<file path="config.mk">
export PLATFORM = asap7
export DESIGN_NAME = lda_sched
export DESIGN_NICKNAME = d
export VERILOG_FILES = /design/src/rtl/lda_pkg.sv /design/src/rtl/lda_sched_rr_arb2.sv /design/src/rtl/lda_sched.sv
export SDC_FILE = /design/constraint.sdc
export NUM_CORES = 1
export LEC_CHECK = 0
export BUFFER_PORTS_ARGS = -buffer_cell BUFx3_ASAP7_75t_R
export CAP_MARGIN = 5
export CORE_ASPECT_RATIO = 1.5
export CORE_MARGIN = 1
export CORE_UTILIZATION = 45
export CORNER = BC
export CTS_CLUSTER_DIAMETER = 10
export DETAILED_ROUTE_END_ITERATION = 10
export HOLD_SLACK_MARGIN = 5.0
export PLACE_DENSITY = 0.8
export SLEW_MARGIN = 20
export SYNTH_ARGS = -nofsm -noshare
export SYNTH_HDL_FRONTEND = slang
export SYNTH_SLANG_ARGS = --single-unit
</file>
<file path="constraint.sdc">
# times in ps, capacitances in fF
create_clock -name clk -period 530 [get_ports clk]
set_input_delay 53 -clock clk [delete_from_list [all_inputs] [get_ports clk]]
set_output_delay 53 -clock clk [all_outputs]
set_load 1 [all_outputs]
</file>
<file path="src/rtl/lda_pkg.sv">
// Shared types and constants for the line-drawing command scheduler.
// Coordinate widths follow the 320x240 frame buffer.
package lda_pkg;

    typedef enum logic [2:0] {
        IDLE    = 3'd0,
        LOAD    = 3'd1,
        RUN     = 3'd2,
        RELEASE = 3'd3,
        REPORT  = 3'd4
    } state_e;

    localparam int X_W = 9;
    localparam int Y_W = 8;

    localparam logic [1:0] ST_OK    = 2'b00;
    localparam logic [1:0] ST_TMO   = 2'b01;
    localparam logic [1:0] ST_RANGE = 2'b10;

    localparam int X_MAX_DEF = 319;
    localparam int Y_MAX_DEF = 239;

    // True when any endpoint lies outside the visible frame.
    function automatic logic coord_bad(
        input logic [X_W-1:0] x0,
        input logic [Y_W-1:0] y0,
        input logic [X_W-1:0] x1,
        input logic [Y_W-1:0] y1,
        input logic [X_W-1:0] xmax,
        input logic [Y_W-1:0] ymax
    );
        return (x0 > xmax) || (x1 > xmax) || (y0 > ymax) || (y1 > ymax);
    endfunction

endpackage

</file>
<file path="src/rtl/lda_sched_rr_arb2.sv">
// Two-way round-robin arbiter: on a tie the requester that did not win last
// time is granted; a lone requester always wins.
module rr_arb2 (
    input  logic [1:0] valid,
    input  logic       last_grant,
    input  logic       enable,
    output logic [1:0] grant
);

    // One-hot grant selection, suppressed while the scheduler is occupied.
    always_comb begin
        grant = 2'b00;
        if (!enable) begin
            grant = 2'b00;
        end else if (valid == 2'b11) begin
            grant = last_grant ? 2'b01 : 2'b10;
        end else begin
            grant = valid;
        end
    end

endmodule

</file>
<file path="src/rtl/lda_sched.sv">
// Round-robin command scheduler for the single Bresenham line engine: grants
// a requester, drives the level start/done handshake and reports completion.
module lda_sched
    import lda_pkg::*;
#(
    parameter int GAP     = 2,
    parameter int TIMEOUT = 4095,
    parameter int X_MAX   = X_MAX_DEF,
    parameter int Y_MAX   = Y_MAX_DEF
) (
    input  logic           clk,
    input  logic           reset,
    input  logic           req0_valid,
    input  logic [X_W-1:0] req0_x0,
    input  logic [Y_W-1:0] req0_y0,
    input  logic [X_W-1:0] req0_x1,
    input  logic [Y_W-1:0] req0_y1,
    input  logic           req0_colour,
    output logic           req0_ready,
    output logic           req0_done,
    input  logic           req1_valid,
    input  logic [X_W-1:0] req1_x0,
    input  logic [Y_W-1:0] req1_y0,
    input  logic [X_W-1:0] req1_x1,
    input  logic [Y_W-1:0] req1_y1,
    input  logic           req1_colour,
    output logic           req1_ready,
    output logic           req1_done,
    output logic [1:0]     status,
    output logic           busy,
    output logic [X_W-1:0] lda_x0,
    output logic [Y_W-1:0] lda_y0,
    output logic [X_W-1:0] lda_x1,
    output logic [Y_W-1:0] lda_y1,
    output logic           lda_colour,
    output logic           lda_start,
    input  logic           lda_done
);

    localparam int             GW    = $clog2(GAP + 1);
    localparam logic [GW-1:0]  GAP_L = GW'(GAP);
    localparam logic [11:0]    TMO_L = 12'(TIMEOUT);
    localparam logic [X_W-1:0] X_LIM = X_W'(X_MAX);
    localparam logic [Y_W-1:0] Y_LIM = Y_W'(Y_MAX);

    state_e        state_r;
    logic          owner_r;
    logic          last_grant_r;
    logic [1:0]    st_hold_r;
    logic [11:0]   run_cnt_r;
    logic [GW-1:0] gap_cnt_r;
    logic [1:0]    grant_s;
    logic          range_err_s;

    rr_arb2 u_arb (
        .valid      ({req1_valid, req0_valid}),
        .last_grant (last_grant_r),
        .enable     (state_r == IDLE),
        .grant      (grant_s)
    );

    // The engine-facing registers double as the command latch.
    assign range_err_s = coord_bad(lda_x0, lda_y0, lda_x1, lda_y1, X_LIM, Y_LIM);

    // Scheduler FSM; every output is a register updated here.
    always_ff @(posedge clk) begin
        if (reset) begin
            state_r      <= IDLE;
            owner_r      <= 1'b0;
            last_grant_r <= 1'b1;
            st_hold_r    <= ST_OK;
            run_cnt_r    <= 12'd0;
            gap_cnt_r    <= '0;
            req0_ready   <= 1'b0;
            req1_ready   <= 1'b0;
            req0_done    <= 1'b0;
            req1_done    <= 1'b0;
            status       <= ST_OK;
            busy         <= 1'b0;
            lda_x0       <= '0;
            lda_y0       <= '0;
            lda_x1       <= '0;
            lda_y1       <= '0;
            lda_colour   <= 1'b0;
            lda_start    <= 1'b0;
        end else begin
            req0_ready <= 1'b0;
            req1_ready <= 1'b0;
            req0_done  <= 1'b0;
            req1_done  <= 1'b0;
            case (state_r)
                IDLE: begin
                    status <= ST_OK;
                    if (grant_s != 2'b00) begin
                        req0_ready   <= grant_s[0];
                        req1_ready   <= grant_s[1];
                        owner_r      <= grant_s[1];
                        last_grant_r <= grant_s[1];
                        lda_x0       <= grant_s[1] ? req1_x0 : req0_x0;
                        lda_y0       <= grant_s[1] ? req1_y0 : req0_y0;
                        lda_x1       <= grant_s[1] ? req1_x1 : req0_x1;
                        lda_y1       <= grant_s[1] ? req1_y1 : req0_y1;
                        lda_colour   <= grant_s[1] ? req1_colour : req0_colour;
                        busy         <= 1'b1;
                        state_r      <= LOAD;
                    end else begin
                        busy <= 1'b0;
                    end
                end
                LOAD: begin
                    if (range_err_s) begin
                        st_hold_r <= ST_RANGE;
                        state_r   <= REPORT;
                    end else begin
                        lda_start <= 1'b1;
                        run_cnt_r <= 12'd1;
                        state_r   <= RUN;
                    end
                end
                // run_cnt_r==1 marks the first RUN cycle, where done may be stale.
                RUN: begin
                    if ((run_cnt_r != 12'd1) && lda_done) begin
                        lda_start <= 1'b0;
                        st_hold_r <= ST_OK;
                        gap_cnt_r <= GW'(1);
                        state_r   <= RELEASE;
                    end else if (run_cnt_r == TMO_L) begin
                        lda_start <= 1'b0;
                        st_hold_r <= ST_TMO;
                        gap_cnt_r <= GW'(1);
                        state_r   <= RELEASE;
                    end else begin
                        run_cnt_r <= run_cnt_r + 12'd1;
                    end
                end
                RELEASE: begin
                    if (gap_cnt_r == GAP_L) begin
                        state_r <= REPORT;
                    end else begin
                        gap_cnt_r <= gap_cnt_r + GW'(1);
                    end
                end
                REPORT: begin
                    req0_done <= ~owner_r;
                    req1_done <= owner_r;
                    status    <= st_hold_r;
                    state_r   <= IDLE;
                end
                default: begin
                    state_r <= IDLE;
                end
            endcase
        end
    end

endmodule

</file>
<file path="asap7_excerpts/config.mk">
# Excerpt of asap7/config.mk
# A value set with ?= is a default, which the design's own settings replace.
export DONT_USE_CELLS          = *x1p*_ASAP7* *xp*_ASAP7*
export DONT_USE_CELLS          += SDF* ICG*
export IO_PLACER_H             ?= M4
export IO_PLACER_V             ?= M5
export PLACE_DENSITY ?= 0.60
export MIN_ROUTING_LAYER       ?= M2
export MIN_CLK_ROUTING_LAYER   ?= M4
export MAX_ROUTING_LAYER       ?= M7
</file>
<file path="asap7_excerpts/tech.lef">
# Excerpt of asap7/lef/asap7_tech_1x_201209.lef
LAYER M2
  TYPE ROUTING ;
  DIRECTION HORIZONTAL ;
  WIDTH 0.018 ;
  PITCH 0.045 0.036 ;
END M2
LAYER M3
  TYPE ROUTING ;
  DIRECTION VERTICAL ;
  PITCH 0.036 ;
  WIDTH 0.018 ;
END M3
LAYER M4
  TYPE ROUTING ;
  DIRECTION HORIZONTAL ;
  PITCH 0.048 ;
  WIDTH 0.024 ;
END M4
LAYER M5
  TYPE ROUTING ;
  DIRECTION VERTICAL ;
  PITCH 0.048 ;
  WIDTH 0.024 ;
END M5
LAYER M6
  TYPE ROUTING ;
  DIRECTION HORIZONTAL ;
  PITCH 0.064 ;
  WIDTH 0.032 ;
END M6
LAYER M7
  TYPE ROUTING ;
  DIRECTION VERTICAL ;
  PITCH 0.064 ;
  WIDTH 0.032 ;
  TYPE ROUTING ;
  DIRECTION VERTICAL ;
END M7
# Excerpt of asap7/lef/asap7sc7p5t_28_R_1x_220121a.lef
SITE asap7sc7p5t
  CLASS CORE ;
  SIZE 0.054 BY 0.270 ;
END asap7sc7p5t
</file>
<file path="asap7_excerpts/setRC.tcl">
# Excerpt of asap7/setRC.tcl
# Resistance in kohm and capacitance in fF, per um of wire. Final timing uses extracted values instead.
set_layer_rc -layer M2 -resistance 4.62311E-02 -capacitance 1.84542E-01
set_layer_rc -layer M3 -resistance 3.63251E-02 -capacitance 1.53955E-01
set_layer_rc -layer M4 -resistance 2.03083E-02 -capacitance 1.89434E-01
set_layer_rc -layer M5 -resistance 1.93005E-02 -capacitance 1.71593E-01
set_layer_rc -layer M6 -resistance 1.18619E-02 -capacitance 1.76146E-01
set_layer_rc -layer M7 -resistance 1.25311E-02 -capacitance 1.47030E-01
set_wire_rc -signal -resistance 3.23151E-02 -capacitance 1.73323E-01
set_wire_rc -clock -resistance 5.13971E-02 -capacitance 1.44549E-01
</file>
<file path="asap7_excerpts/cells.lib">
/* An excerpt, not the whole library; the values are those that the flow read. Cells: for some kinds
   of gate, the type with the most total area after synthesis of the first run. It also covers part
   of the worst setup path after layout of the first run. Some of that path's arcs have their delay
   table, in full. Of an arc's conditions, only those that set its delay on the path are kept. All
   files have the units and conditions of the first. Everything else is left out. */
/* asap7/lib/NLDM/asap7sc7p5t_AO_RVT_FF_nldm_211120.lib.gz */
library (asap7sc7p5t_AO_RVT_FF_nldm_211120) {
  delay_model : table_lookup;
  capacitive_load_unit (1,ff);
  leakage_power_unit : "1pW";
  time_unit : "1ps";
  voltage_unit : "1V";
  nom_temperature : 0;
  nom_voltage : 0.77;
  operating_conditions (PVT_0P77V_0C) {
    process : 1;
    temperature : 0;
    voltage : 0.77;
  }
  lu_table_template (delay_template_7x7_x1) {
    variable_1 : input_net_transition;
    variable_2 : total_output_net_capacitance;
  }
  cell (AO21x1_ASAP7_75t_R) {
    area : 0.08748;
    leakage_power () {
      value : 82.0151;
    }
    pin (Y) {
      direction : output;
      function : "(A1 * A2) + (B)";
      max_capacitance : 46.08;
    }
    pin (A1) {
      direction : input;
      capacitance : 0.620008;
    }
    pin (A2) {
      direction : input;
      capacitance : 0.634173;
    }
    pin (B) {
      direction : input;
      capacitance : 0.634463;
    }
  }
  cell (AO221x1_ASAP7_75t_R) {
    area : 0.1458;
    pin (Y) {
      direction : output;
      function : "(A1 * A2) + (B1 * B2) + (C)";
      max_capacitance : 46.08;
      timing () {
        related_pin : "C";
        timing_sense : positive_unate;
        timing_type : combinational;
        when : "(A1 * !A2 * B1 * !B2)";
        cell_fall (delay_template_7x7_x1) {
          index_1 ("5, 10, 20, 40, 80, 160, 320");
          index_2 ("0.72, 1.44, 2.88, 5.76, 11.52, 23.04, 46.08");
          values ( \
            "20.9785, 23.5442, 27.8095, 35.2134, 48.896, 75.6456, 128.899", \
            "22.1031, 24.6781, 28.9409, 36.3468, 50.0355, 76.7738, 130.036", \
            "24.3661, 26.9338, 31.2034, 38.6154, 52.3054, 79.046, 132.306", \
            "28.2095, 30.8302, 35.1951, 42.6487, 56.3436, 83.0767, 136.345", \
            "34.0068, 36.7538, 41.2167, 48.8218, 62.7163, 89.6263, 142.861", \
            "42.6049, 45.5528, 50.1804, 57.9306, 71.8951, 98.8605, 152.445", \
            "55.3827, 58.6774, 63.7571, 71.9128, 86.1203, 113.055, 166.373" \
          );
        }
      }
    }
    pin (A1) {
      direction : input;
      capacitance : 0.524398;
    }
    pin (A2) {
      direction : input;
      capacitance : 0.490212;
    }
    pin (B1) {
      direction : input;
      capacitance : 0.570435;
    }
    pin (B2) {
      direction : input;
      capacitance : 0.537586;
    }
    pin (C) {
      direction : input;
      capacitance : 0.534412;
    }
  }
}
/* asap7/lib/NLDM/asap7sc7p5t_OA_RVT_FF_nldm_211120.lib.gz */
library (asap7sc7p5t_OA_RVT_FF_nldm_211120) {
  lu_table_template (delay_template_7x7_x1) {
    variable_1 : input_net_transition;
    variable_2 : total_output_net_capacitance;
  }
  cell (OA211x2_ASAP7_75t_R) {
    area : 0.11664;
    leakage_power () {
      value : 109.87;
    }
    pin (Y) {
      direction : output;
      function : "(A1 * B * C) + (A2 * B * C)";
      max_capacitance : 92.16;
      timing () {
        related_pin : "B";
        timing_sense : positive_unate;
        timing_type : combinational;
        when : "(A1 * A2 * C)";
        cell_fall (delay_template_7x7_x1) {
          index_1 ("5, 10, 20, 40, 80, 160, 320");
          index_2 ("1.44, 2.88, 5.76, 11.52, 23.04, 46.08, 92.16");
          values ( \
            "25.5709, 28.4498, 33.0229, 40.6906, 54.6497, 81.6411, 135.344", \
            "27.1545, 30.0301, 34.6137, 42.2793, 56.2518, 83.2508, 136.919", \
            "30.2822, 33.1619, 37.7473, 45.4664, 59.4371, 86.4662, 140.152", \
            "37.2423, 40.0897, 44.6696, 52.339, 66.1468, 93.1346, 146.809", \
            "48.6831, 51.7503, 56.5542, 64.3494, 78.3568, 105.297, 158.872", \
            "65.2794, 68.6959, 73.9071, 82.1731, 96.3258, 123.216, 176.919", \
            "90.0987, 93.9446, 99.7867, 108.586, 123.282, 150.49, 204.032" \
          );
        }
      }
    }
    pin (A1) {
      direction : input;
      capacitance : 0.541166;
    }
    pin (A2) {
      direction : input;
      capacitance : 0.570419;
    }
    pin (B) {
      direction : input;
      capacitance : 0.437017;
    }
    pin (C) {
      direction : input;
      capacitance : 0.447261;
    }
  }
}
/* asap7/lib/NLDM/asap7sc7p5t_SIMPLE_RVT_FF_nldm_211120.lib.gz */
library (asap7sc7p5t_SIMPLE_RVT_FF_nldm_250407) {
  lu_table_template (delay_template_7x7) {
    variable_1 : input_net_transition;
    variable_2 : total_output_net_capacitance;
  }
  cell (AND3x1_ASAP7_75t_R) {
    area : 0.08748;
    pin (Y) {
      direction : output;
      function : "(A * B * C)";
      max_capacitance : 46.08;
      timing () {
        related_pin : "A";
        timing_sense : positive_unate;
        timing_type : combinational;
        cell_rise (delay_template_7x7) {
          index_1 ("5, 10, 20, 40, 80, 160, 320");
          index_2 ("0.72, 1.44, 2.88, 5.76, 11.52, 23.04, 46.08");
          values ( \
            "16.0344, 18.6404, 23.0903, 31.0843, 46.3355, 76.5464, 136.823", \
            "17.3127, 19.9042, 24.3472, 32.3537, 47.6155, 77.8285, 138.107", \
            "19.8466, 22.4517, 26.9087, 34.9106, 50.1874, 80.3965, 140.697", \
            "23.2598, 25.891, 30.4629, 38.6268, 53.9673, 84.1819, 144.492", \
            "28.0943, 30.7526, 35.2763, 43.4149, 58.9087, 89.3045, 149.595", \
            "34.8629, 37.6854, 42.2992, 50.426, 65.7889, 96.2693, 156.899", \
            "44.3464, 47.5245, 52.4611, 60.7998, 76.2058, 106.644, 167.15" \
          );
        }
      }
    }
    pin (A) {
      direction : input;
      capacitance : 0.653322;
    }
    pin (B) {
      direction : input;
      capacitance : 0.612447;
    }
    pin (C) {
      direction : input;
      capacitance : 0.645417;
    }
  }
  cell (NOR2x1_ASAP7_75t_R) {
    area : 0.08748;
    cell_leakage_power : 45.8729;
    leakage_power () {
      value : 45.8729;
    }
    pin (Y) {
      direction : output;
      function : "(!A * !B)";
      max_capacitance : 46.08;
    }
    pin (A) {
      direction : input;
      capacitance : 1.08944;
    }
    pin (B) {
      direction : input;
      capacitance : 1.10419;
    }
  }
}
/* asap7/lib/NLDM/asap7sc7p5t_SEQ_RVT_FF_nldm_220123.lib */
library (asap7sc7p5t_SEQ_RVT_FF_nldm_220123) {
  cell (DFFHQNx1_ASAP7_75t_R) {
    area : 0.2916;
    leakage_power () {
      value : 150.698;
    }
    pin (QN) {
      direction : output;
      function : "IQN";
      max_capacitance : 46.08;
    }
    pin (CLK) {
      direction : input;
      capacitance : 0.52201;
    }
    pin (D) {
      direction : input;
      capacitance : 0.62135;
    }
    ff (IQN,IQNN) {
      clocked_on : "CLK";
      next_state : "!D";
    }
  }
}
</file>
== Yosys cells after proc, flatten, opt, wreduce, memory -nomap -nowiden ==
Cells that the tools add are included.

* Bits in registers: 64
* Bits of input ports: 75
* Output and inout port bits: 43
* Logic and storage cells: 92

* Add/sub/neg operators: 2
* Order comparisons: 4
* Eq/ne operators: 16
* Muxes and demuxes: 31
* Bitwise logic cells: 4
* Reduce and logical (&&, ||, !) cells: 17

{| class="wikitable"
|+ Operator list
! kind !! count
|-
| $mux 12 || 3
|-
| $pmux 12 s2 || 1
|-
| $gt 9x9->1 const B || 2
|-
| $mux 9 || 2
|-
| $gt 8x8->1 const B || 2
|-
| $mux 2 || 8
|-
| $mux 8 || 2
|-
| $mux 3 || 5
|-
| $ne 2x2->1 const B || 7
|-
| $add 12x1->12 const B || 1
|-
| $eq 12x12->1 const B || 1
|-
| $ne 12x1->1 const B || 1
|-
| $pmux 2 s2 || 3
|-
| $pmux 3 s4 || 1
|-
| $reduce_and 3->1 || 4
|-
| $reduce_bool 2->1 || 4
|-
| $eq 3x2->1 const B || 2
|-
| $mux 1 || 5
|-
| $eq 2x2->1 const B || 2
|-
| $not 1->1 || 4
|-
| $reduce_and 4->1 || 1
|-
| $eq 3x1->1 const B || 1
|-
| $eq 3x3->1 const B || 1
|-
| $logic_not 3->1 || 1
|-
| other kinds (8) || 10
|}

== Longest topological paths before layout ==
Gate-level depths: netlist of the first run.

* Depth in word-level cells: 6
* Depth in mapped cells: 8
* Depth with buffers taken out: 5

== Modules after synthesis ==
A second synthesis of the first run with hierarchy kept.

* Cell total of the unflattened synthesis: 439
* Area total of the unflattened synthesis: 53.100 µm²

{| class="wikitable"
|+ By module, submodules not included
! module !! times used !! cells each !! area an instance (µm²) !! sequential area each (µm²)
|-
| lda_sched || 1 || 435 || 52.750 || 18.662
|-
| rr_arb2 || 1 || 4 || 0.350 || 0.000
|}

== Least setup slack after synthesis of the first run ==
OpenSTA, ideal clock, no wires.

* Kind: reg-to-reg
* From: register run_cnt_r[0]
* To: register state_r[0]
* Setup time: 14.6 ps
* Arrival time: 215.8 ps
* Required time: 515.4 ps
* Setup slack: 299.6 ps
* Cell stages (with the launch flop): 7
* Path buffers: 1
* Period minus slack after synthesis: 230.4 ps
* Cell sequence: DFFHQNx1 > OR3x2 > OR4x2 > OA221x2 > BUFx6f > OR5x1 > AOI21x1

* Longest elaborated chain between the ends: 4
* Elaborated cells on any way between the ends: 7
* Those cells by class: 3 x eq/ne; 2 x mux; 2 x reduce/logical

{| class="wikitable"
|+ RTL lines
! what !! RTL line !! source
|-
| start, declared || lda_sched.sv:50 || <nowiki>logic [11:0] run_cnt_r;</nowiki>
|-
| start signal, assigned || lda_sched.sv:133 || <nowiki>run_cnt_r <= run_cnt_r + 12'd1;</nowiki>
|-
| $ne 12x1->1 || lda_sched.sv:122 || <nowiki>if ((run_cnt_r != 12'd1) && lda_done) begin</nowiki>
|-
| $logic_and 1x1->1 || lda_sched.sv:122 ||
|-
| $mux 3 or $ne 3x3->1 (tied branches) || -- ||
|-
| $pmux 3 s4 or $reduce_and 3->1 (tied branches) || -- ||
|-
| end signal, assigned || lda_sched.sv:105 || <nowiki>state_r <= LOAD;</nowiki>
|-
| end signal, assigned || lda_sched.sv:126 || <nowiki>state_r <= RELEASE;</nowiki>
|-
| end signal, assigned || lda_sched.sv:131 || <nowiki>state_r <= RELEASE;</nowiki>
|-
| end, declared || lda_sched.sv:46 || <nowiki>state_e state_r;</nowiki>
|}

Parallel ways exist; a longest one is shown, timed or not.
A chain may end at the register's enable or synchronous reset.

== Worst setup path in the final report of the first run ==
* From: register state_r[0]
* To: register lda_y1[5]

* Longest elaborated chain between the ends: 4
* Elaborated cells on any way between the ends: 5
* Those cells by class: 2 x mux; 3 x reduce/logical

{| class="wikitable"
|+ RTL lines
! what !! RTL line !! source
|-
| start signal, assigned || lda_sched.sv:68 || <nowiki>state_r <= IDLE;</nowiki>
|-
| start signal, assigned || lda_sched.sv:105 ||
|-
| start signal, assigned || lda_sched.sv:113 || <nowiki>state_r <= REPORT;</nowiki>
|-
| $logic_not 3->1 * || lda_sched.sv:58, lda_sched.sv:91 ||
|-
| $mux 2 || lda_sched_rr_arb2.sv:13 || <nowiki>if (!enable) begin</nowiki>
|-
| $reduce_bool 2->1 || lda_sched.sv:94 || <nowiki>if (grant_s != 2'b00) begin</nowiki>
|-
| $reduce_and 2->1 (no line) || -- ||
|-
| end signal, assigned || lda_sched.sv:102 || <nowiki>lda_y1 <= grant_s[1] ? req1_y1 : req0_y1;</nowiki>
|-
| end, declared || lda_sched.sv:34 || <nowiki>output logic [Y_W-1:0] lda_y1,</nowiki>
|}

Mark *: on every way between the ends. The rest lies on a longest branch, timed or not.

== Use of the excerpt's cells after synthesis of the first run ==
{| class="wikitable"
|+ Instances and area
! cell !! count !! area of all instances (µm²)
|-
| DFFHQNx1 || 64 || 18.662
|-
| OA211x2 || 39 || 4.549
|-
| NOR2x1 || 44 || 3.849
|-
| AO21x1 || 40 || 3.499
|-
| AO221x1 || 14 || 2.041
|-
| AND3x1 || 16 || 1.400
|-
| other types (25) || 193 || 15.367
|-
| total || 410 || 49.368
|}

== Slew, load and delay along the final worst setup path of the first run ==
Loads are pin plus wire capacitance. Wire resistance can move a delay away from a plain table lookup.

* Kind: reg-to-reg
* Clock arrival at the launching flip-flop: 45.6 ps

{| class="wikitable"
|+ Arcs
! cell !! pins !! edges !! input wire delay (ps) !! input transition (ps) !! fanout !! load (fF) !! arc delay (ps) !! output arrival (ps)
|-
| DFFHQNx1 || CLK to QN || rise to rise || 0.0 || 15.6 || 11 || 8.51 || 62.0 || 107.6
|-
| AND3x1 || A to Y || rise to rise || 0.7 || 59.6 || 20 || 14.41 || 62.3 || 170.6
|-
| OA211x2 || B to Y || rise to rise || 1.1 || 94.2 || 73 || 70.33 || 120.9 || 292.6
|-
| NOR2x1 || B to Y || rise to fall || 12.1 || 230.9 || 1 || 0.78 || 21.2 || 325.9
|-
| AO221x1 || C to Y || fall to fall || 0.1 || 32.0 || 1 || 0.52 || 26.0 || 351.9
|-
| OA211x2 || B to Y || fall to fall || 0.0 || 11.6 || 1 || 0.72 || 26.2 || 378.1
|}

* Arrival time: 378.2 ps
* Required time: 574.6 ps
* Setup slack: 196.4 ps

==> impl_results.md, run 1 <==
* Status: finished, final reports clean
* Max frequency at 2997 MHz
* Final wirelength at 1125 um
* M3 wire length at 553 um
* Leak at 39.01 nW
* Synthesized flop and latch total at 64
* Synth warn at 1
* # resized after CTS at 0
* Die extent in y at 14.83 um
* First-pass GRT wire length at 1805 um
* Post-route cell area at 62.10 um2
* Num CTS Buffers at 9
* CP required at 575 ps
* Worst path most repeated cell: OA211x2
* Syn avg cell area at 0.1204 um2
* Initial Util at 45.89%
* Max-cap viol count at 0
* Routed Antenna Nets at 0
* Min Tclk post-route at 333.6 ps
* Setup crit start kind: register
* FF-to-FF Start: state_r[0]
* I/O pin count at 118
* Hold Crit Depth at 2
* Initial detailed-routing violation count at 132
* Clk Latency, worst-skew pair at 47 ps
* Critical-path cell list: AND3x1 > OA211x2 > NOR2x1 > AO221x1 > OA211x2
* Final Cycle Share at 62.95%
* Fin cells at 610
* Sequential fraction of the synthesis area at 37.80%
* TritonRoute pass-1 iters at 3
* Post-CTS Setup Repair Bufs at 0
* Final hold vios at 0
* Routed vias/inst at 6.579
* Peak VDD IR at 3.297 mV
* Drt wl/cell at 1.844 um
* Tightest Pin Transition at 231.6 ps
* Die width at 10.55 um
* Share of layout cells above drive strength 1 at 42.25%
* Area Growth Syn to Fin at 25.78%
* Critical path class: register to register
* Commonest non-fill, non-tap cell in the layout: BUFx3
* Crit-path max FO at 73
* Final nets at 587
* Pwr/cell area at 13,510 mW/mm2
* Cell Area, Synth at 49.37 um2
* FF+latch area at 18.66 um2
* CTS tree: done
* Largest cells by area after synthesis: DFFHQNx1 38%, OA211x2 9.2%, NOR2x1 7.8%, AO21x1 7.1%, INVx1 6.4%
* M2 WL at 376 um
* Internal reg-to-reg setup slack at 196 ps
* Area leader, netlist: DFFHQNx1
* FILL cells at 568
* M4 wire len at 132 um
* Vias in the first global route at 3,967
* Setup tns final at 0 ps
* Hold Crit Start: req1_y1[4]
* Slowest stage cell, crit path: OA211x2
* Worst stage delay on the critical path at 121 ps
* Relative slew slack at 27.63%
* Vias at 4,013
* Largest net degree at the start of global routing at 74
* Grt ovf at 0
* CORE AREA at 107.6 um2
* DIE AREA at 156.5 um2
* Diode count at 0
* Commonest cells after routing, fill and taps aside: 117 x BUFx3, 72 x INVx1, 64 x DFFHQNx1
* Sink Count at 64
* CTS H-tree depth at 3
* CP arrival at 378 ps
* Synth Instances at 410
* HP Class: input pin to register
* RSZ-0062 raised after global routing: no
* Top cell family by delay on the critical path: compound AO/OA/AOI/OAI gates
* Clk buf depth at 2
* Clk slew on worst S/H paths at 18 ps
* Critical path depth in cells at 5
* Mapped Nets at 485
* Final Util at 57.72%
* Max-slew violation count at 0
* DRC viols at 0
* Num rows at 47
* Root Buffer: BUFx4
* Max Clock Skew at 3.674 ps
* Synth top area share at 37.80%
* Crit path from: state_r[0]
* Final HPWL DP at 848.1 um
* Worst setup EP type: register
* Placed insts at 595
* Finish-stage setup viols at 0
* R2R depth at 5
* Routability cong. at 0.5405
* CTS Hold Buffers Added at 0
* Netlist cell types at 31
* Overall routing resource usage at 8.809%
* Crit path buffers/inverters at 0
* PortBufs at 117
* Multi-input gate area in the final layout at 25.46 um2
* Placed inst area at 60.24 um2
## Yosys cell counts
master and instances:
INVx1 72, BUFx3 2, BUFx4 1, BUFx2 21
OR2x4 1, DFFHQNx1 64, OR2x2 22, OAI22x1 4
NOR2x1 44, OR3x2 3, AND5x1 2, AO21x1 40
AOI211x1 1, OR5x1 1, AOI21x1 8, AO221x1 14
NAND2x1 4, OA211x2 39, OR3x1 11, OA21x2 8
AND3x1 16, OR3x4 1, NOR3x1 1, AND2x2 7
OR4x2 2, AND4x1 4, OAI21x1 5, AND5x2 1
BUFx6f 2, OA221x2 2, OR4x1 7
## layer usage
layer	global-route usage, %	share of wire, %	vias to the layer above
M1	-	-	1605
M2	18.51	33	2089
M3	17.62	49	255
M4	2.959	12	64
M5	3.852	5.5	0
M6	0	0	0
M7	0	0	-
## registers in the layout (all words and copies together), names as in the netlist, 2 cells and up
| name | flops |
|---|---|
| run_cnt_r | 12 |
| lda_y1 | 8 |
| lda_x0 | 9 |
| state_r | 3 |
| st_hold_r | 2 |
| gap_cnt_r | 2 |
| lda_y0 | 8 |
| status | 2 |
| lda_x1 | 9 |
## stage by stage
step                      power [mW]  setup WS, ps  hold WS [ps]
after floorplan               0.6121         299.6         36.81
after global routing          0.8666         184.0         22.90
final                         0.8392         196.4         23.81
after CTS                     0.8410         202.0         23.91
after global placement        0.6912         200.5         38.71
after detailed placement      0.6967         196.3         39.26
## power by group
part	leakage [nW]	switching, mW	internal (mW)
clock	1.49	0.0659	0.0823
sequential	10.4	0.0443	0.266
combinational	27.1	0.177	0.204
total	39.0	0.287	0.552
## logic make-up after synthesis
| kind of cell | count (synthesis) | share of synthesized area (%) |
|---|---|---|
| flip-flops | 64 | 37.80 |
| AO/OA/AOI/OAI | 121 | 27.64 |
| buffers and inverters | 98 | 10.63 |
| AND/OR/NAND/NOR | 127 | 23.92 |
## cell type report
cell class,count,share of cell area [%]
Multi-Input combinational cell,248,41.00
Sequential cell,64,30.05
Timing Repair Buffer,117,16.48
Inverter,72,5.072
Tap cell,94,4.414
Clock buffer,14,2.865
Clock inverter,1,0.1174
## path summary, 6_finish.rpt
kind / to
worst min-delay path: lda_y1[4]
worst max register to register: lda_y1[5]
worst max-delay path: lda_y1[5]
worst min register to register: run_cnt_r[11]
Note: power is estimated with default switching activity, not from simulation.
==> run 2: changes to the inputs <==
clock period = 320 ps   (was 530 ps; I/O delays follow)
==> run 2 against run 1 <==
  * Hold slack worse by 14 ps
  * Maximum frequency is 38% higher
  * Clock power is 77% higher
  * Sequential power grew 65%
  * Non-clock buffer count up 19
  * Sequential cell count unchanged
  * Core utilization is 1.5 points higher
  * Critical path depth did not move
  * Cell area up 2.6%
==> impl_results.md, run 2 (same netlist as run 1, synthesis figures left out) <==
* Worst setup EP type: register
* CTS tree: done
* CTS Hold Buffers Added at 14 (+14)
* Num rows at 47 (unchanged)
* Max frequency at 4132 MHz (+38%)
* Final HPWL DP at 859.9 um (+1.4%)
* Setup crit start kind: register
* Crit path buffers/inverters at 0 (unchanged)
* I/O pin count at 118 (unchanged)
* M3 wire length at 547 um (-1.1%)
* Largest net degree at the start of global routing at 44 (-41%)
* Clk slew on worst S/H paths at 17 ps (about the same)
* Max Clock Skew at 2.841 ps (-0.8330 ps)
* Fin cells at 630 (+3.3%)
* Largest Register: run_cnt_r
* Overall routing resource usage at 8.854% (+0.045 points)
* Multi-input gate area in the final layout at 25.46 um2 (unchanged)
* Setup tns final at 0 ps (unchanged)
* Finish-stage setup viols at 0 (unchanged)
* Leak at 40.18 nW (+3.0%)
* CP arrival at 278 ps (-100 ps)
* Num CTS Buffers at 9 (unchanged)
* M2 WL at 377 um (+0.27%)
* CP required at 356 ps (-219 ps)
* Die width at 10.55 um (unchanged)
* Final nets at 606 (+3.2%)
* DRC viols at 0 (unchanged)
* DIE AREA at 156.5 um2 (unchanged)
* RSZ-0062 raised after global routing: no
* Routed vias/inst at 6.387 (-2.9%)
* FILL cells at 568 (unchanged)
* Commonest non-fill, non-tap cell in the layout: BUFx3
* Vias in the first global route at 3,951 (-0.40%)
* Min Tclk post-route at 242.0 ps (-91.63 ps)
* Final Cycle Share at 75.62% (+13 points)
* Routed Antenna Nets at 0 (unchanged)
* M4 wire len at 137 um (+3.8%)
* Top flop regs: run_cnt_r: 12 flops, lda_x0: 9 flops, lda_x1: 9 flops
* Peak VDD IR at 4.520 mV (+37%)
* Vias at 4,024 (+0.27%)
* Drt wl/cell at 1.798 um (-2.5%)
* HP Class: input pin to register
* Pwr/cell area at 22,130 mW/mm2 (+64%)
* Post-CTS Setup Repair Bufs at 0 (unchanged)
* Area Growth Syn to Fin at 29.06%
* First-pass GRT wire length at 1786 um (-1.1%)
* Clk Latency, worst-skew pair at 47 ps (about the same)
* Diode count at 0 (unchanged)
* Die extent in y at 14.83 um (unchanged)
* Routability cong. at 0.5303 (-1.9%)
* Commonest cells after routing, fill and taps aside: 122 x BUFx3, 72 x INVx1, 64 x DFFHQNx1
* Max-slew violation count at 0 (unchanged)
* Initial Util at 45.89% (unchanged)
* Sink Count at 64 (unchanged)
* Critical path class: register to register
* Tightest Pin Transition at 129.8 ps (-101.7 ps)
* Placed insts at 600 (+0.84%)
* Internal reg-to-reg setup slack at 78 ps (-118 ps)
* PortBufs at 117 (unchanged)
* CORE AREA at 107.6 um2 (unchanged)
* Clk buf depth at 2 (unchanged)
* Relative slew slack at 59.42% (+32 points)
* Crit-path max FO at 14 (-81%)
* Final wirelength at 1133 um (+0.71%)
* Final hold vios at 0 (unchanged)
* FF+latch area at 18.66 um2 (unchanged)
* Max reg flops at 12 (unchanged)
* Status: finished, final reports clean
* TritonRoute pass-1 iters at 4 (+1)
* Grt ovf at 0 (unchanged)
* Share of layout cells above drive strength 1 at 44.40% (+2.2 points)
* Top cell family by delay on the critical path: simple AND/OR/NAND/NOR gates
* Critical-path cell list: OR3x2 > OR4x2 > OA221x2 > OR5x1 > AOI21x1
* Max-cap viol count at 0 (unchanged)
* Worst stage delay on the critical path at 52 ps (-68 ps)
* # resized after CTS at 0 (unchanged)
* Slowest stage cell, crit path: DFFHQNx1
* CTS H-tree depth at 3 (unchanged)
* Initial detailed-routing violation count at 128 (-3.0%)
* Root Buffer: BUFx4
## run 2: cell count changes in the layout (fill, tap and decap cells not counted), sizes merged
cell	delta
INV	+4
BUF	+16
## run 2: per-stage QoR
stage                     hold WS [ps]  power, mW  util (%)  worst slack [ps]  area [um2]
final                            9.458      1.410     59.22             78.01       63.71
after global routing             7.123      1.454     59.22             70.70       63.71
after CTS                        8.509      1.415     59.22             77.71       63.71
after global placement           38.62      1.148     56.40             80.60       60.68
after detailed placement         39.35      1.155     56.40             78.29       60.68
after floorplan                  36.56      1.014         -             89.59       49.37
## run 2: power by group
group | switching (mW) | leakage, nW | internal, mW
Combinational | 0.295 | 28.1 | 0.341
Clock | 0.123 | 1.68 | 0.139
Sequential | 0.0712 | 10.4 | 0.440
## run 2: final cells by class
cell class | instances | share of cell area [%]
multi-input cells | 248 | 39.95
clock buffers | 11 | 2.494
clock inverters | 5 | 0.6636
well taps | 94 | 4.302
flip-flops and latches | 64 | 29.29
inverters | 72 | 4.943
repair buffers | 136 | 18.35
## run 2: path summary, 6_finish.rpt
check,startpoint,to,cells after the start
hold / removal,req1_x1[8],lda_x1[8],3
setup reg to reg,run_cnt_r[0],state_r[0],5
setup / recovery,run_cnt_r[0],state_r[0],5
hold reg to reg,run_cnt_r[11],run_cnt_r[11],1
## run 2: metal layers
metal | vias to the layer above | track usage (%) | share of wire [%]
M5 | 0 | 4.111 | 6.3
M7 | - | 0 | 0
M6 | 0 | 0 | 0
M2 | 2032 | 18.09 | 33
M4 | 72 | 2.803 | 12
M3 | 276 | 18.06 | 48
M1 | 1644 | - | -
## run 2: worst register-to-register path, stage delays in order (launching register included)
cell and delay [ps]:
DFFHQNx1 52, OR3x2 40, OR4x2 43, OA221x2 46, OR5x1 40, AOI21x1 10
==> run 3: changes to the inputs <==
PLACE_DENSITY = 0.83   (was 0.8)
clock period = 210 ps   (was 320 ps; I/O delays follow)
==> run 3 against run 2 <==
  * Hold slack got worse by 1.9 ps
  * Non-clock buffer count increased by 60
  * Sequential share of layout area decreased by 2.4 points
  * Die area unchanged
==> impl_results.md, run 3 (same netlist as run 1, synthesis figures left out) <==
* Status: finished, final reports clean
* Internal reg-to-reg setup slack at 7 ps (-71 ps)
* Post-route cell area at 69.34 um2 (+8.8%)
* FF-to-FF Start: run_cnt_r[3]
* Commonest cells after routing, fill and taps aside: 142 x BUFx3, 72 x INVx1, 63 x DFFHQNx1
* Clk Latency, worst-skew pair at 48 ps (about the same)
* Peak VDD IR at 7.826 mV (+73%)
* Tightest Pin Transition at 75.00 ps (-54.85 ps)
* Vias at 4,484 (+11%)
* Drt wl/cell at 1.828 um (+1.6%)
* Routed vias/inst at 6.499 (+1.7%)
* R2R depth at 5 (unchanged)
* FILL cells at 509 (-10%)
* Die width at 10.55 um (unchanged)
* Initial Util at 45.89% (unchanged)
* Largest Register: run_cnt_r
* Initial detailed-routing violation count at 106 (-17%)
* Routed Antenna Nets at 0 (unchanged)
* M2 Use GR at 20.23% (+2.1 points)
* CTS tree: done
* Max Clock Skew at 3.412 ps (+0.5712 ps)
* Top flop regs: run_cnt_r: 12 flops, lda_x0: 9 flops, lda_x1: 9 flops
* Final hold vios at 0 (unchanged)
* Max frequency at 4928 MHz (+19%)
* Critical path class: register to register
* Max reg flops at 12 (unchanged)
* Min Tclk post-route at 202.9 ps (-39.05 ps)
* Crit path from: run_cnt_r[3]
* Area Growth Syn to Fin at 40.46%
* Clk slew on worst S/H paths at 19 ps (+3 ps)
* DIE AREA at 156.5 um2 (unchanged)
* Diode count at 0 (unchanged)
* Leak at 45.54 nW (+13%)
* Clk buf depth at 2 (unchanged)
* Setup crit start kind: register
* Crit-path max FO at 11 (-3)
* Die extent in y at 14.83 um (unchanged)
* TritonRoute pass-1 iters at 4 (unchanged)
* Final wirelength at 1261 um (+11%)
* Grt ovf at 0 (unchanged)
* CP arrival at 238 ps (-39 ps)
* Share of layout cells above drive strength 1 at 50.17% (+5.8 points)
* Root Buffer: BUFx4
* Final HPWL DP at 920.6 um (+7.1%)
* Overall routing resource usage at 9.552% (+0.70 points)
* Num rows at 47 (unchanged)
* Final nets at 666 (+9.9%)
* Grt peak-use layer: M2
* M3 usage at 19.76% (+1.7 points)
* Commonest non-fill, non-tap cell in the layout: BUFx3
* Final Cycle Share at 96.64% (+21 points)
* Worst Setup EP: state_r[0]
* Max-cap viol count at 0 (unchanged)
* I/O pin count at 118 (unchanged)
* Worst setup EP type: register
* Multi-input gate area in the final layout at 25.46 um2 (unchanged)
* Routability cong. at 0.5337 (+0.64%)
* First-pass GRT wire length at 1961 um (+9.8%)
* # resized after CTS at 0 (unchanged)
* Pwr/cell area at 33,230 mW/mm2 (+50%)
* Relative slew slack at 76.56% (+17 points)
* PortBufs at 117 (unchanged)
* Routing usage on M4 at 2.336% (-0.47 points)
* Vias in the first global route at 4,161 (+5.3%)
* CTS H-tree depth at 3 (unchanged)
* CORE AREA at 107.6 um2 (unchanged)
* Hold_ws at 7.533 ps (-1.925 ps)
* FF+latch area at 18.68 um2 (about the same)
* Worst flop-to-flop path endpoint: state_r[0]
* Finish-stage setup viols at 0 (unchanged)
* Num CTS Buffers at 9 (unchanged)
* RSZ-0062 raised after global routing: no
* Placed inst area at 62.68 um2 (+3.3%)
* Max-slew violation count at 0 (unchanged)
* Largest net degree at the start of global routing at 44 (unchanged)
* DRC viols at 0 (unchanged)
* HP Class: input pin to register
* Sink Count at 64 (unchanged)
* CP required at 245 ps (-110 ps)
run 3: changes by cell type in the layout (fill, tap and decap cells not counted), sizes merged:
cell	before	now
BUF	147	208
INV	77	75
CKINVDC	0	1
run 3: where the power goes:
part	total [mW]	internal [mW]	switching [mW]
sequential	0.760	0.670	0.0896
combinational	1.07	0.570	0.495
clock	0.479	0.277	0.202
total	2.30	1.52	0.787
run 3: metal layers:
layer  vias up  wire [um]
M7           -          0
M6           0          0
M5           0         62
M4          63        137
M3         321        641
M2        2336        419
M1        1764          -
run 3: worst min-delay path by stage:
| stage | cells past startpoint | startpoint | slack (ps) | end |
|---|---|---|---|---|
| after floorplan | 2 | reset | 26 | req1_done |
| after global placement | 1 | run_cnt_r[11] | 41 | run_cnt_r[11] |
| after detailed placement | 1 | run_cnt_r[11] | 41 | run_cnt_r[11] |
| after CTS | 3 | req0_x1[5] | 5 | lda_x1[5] |
| after global routing | 3 | req1_x1[1] | 5 | lda_x1[1] |
| final | 3 | req1_x0[1] | 8 | lda_x0[1] |
run 3: worst max-delay path, cell delays in order (launching register included):
cell and delay [ps]:
DFFHQNx1 46, OR3x2 29, OR4x2 34, OA221x2 38, OR5x1 34, AOI21x1 9
run 3: through the flow:
step / setup WS, ps / cells / total power [mW] / TNS, ps / util, %
finish: 7.064 / 690 / 2.305 / 0 / 64.45
global route: 3.602 / 690 / 2.374 / 0 / 64.45
CTS: 5.810 / 674 / 2.292 / 0 / 63.33
detailed placement: -0.4263 / 620 / 1.809 / -0.5083 / 58.26
global placement: 2.671 / 620 / 1.796 / 0 / 58.26
floorplan: -15.82 / 410 / 1.546 / -38.69 / -
run 3: timing repair:
action	CTS	global route
cloned	0	0
setup buffers	1	3
pin swaps	1	1
hold buffers	37	13
endpoints found under the setup margin	1	1
endpoints found under the hold margin	30	13
run 3: cell type report:
type,count,share of cell area [%]
well taps,94,3.953
clock buffers,12,2.923
clock inverters,4,0.9251
flip-flops and latches,64,26.93
inverters,72,4.542
repair buffers,196,24.01
multi-input cells,248,36.71
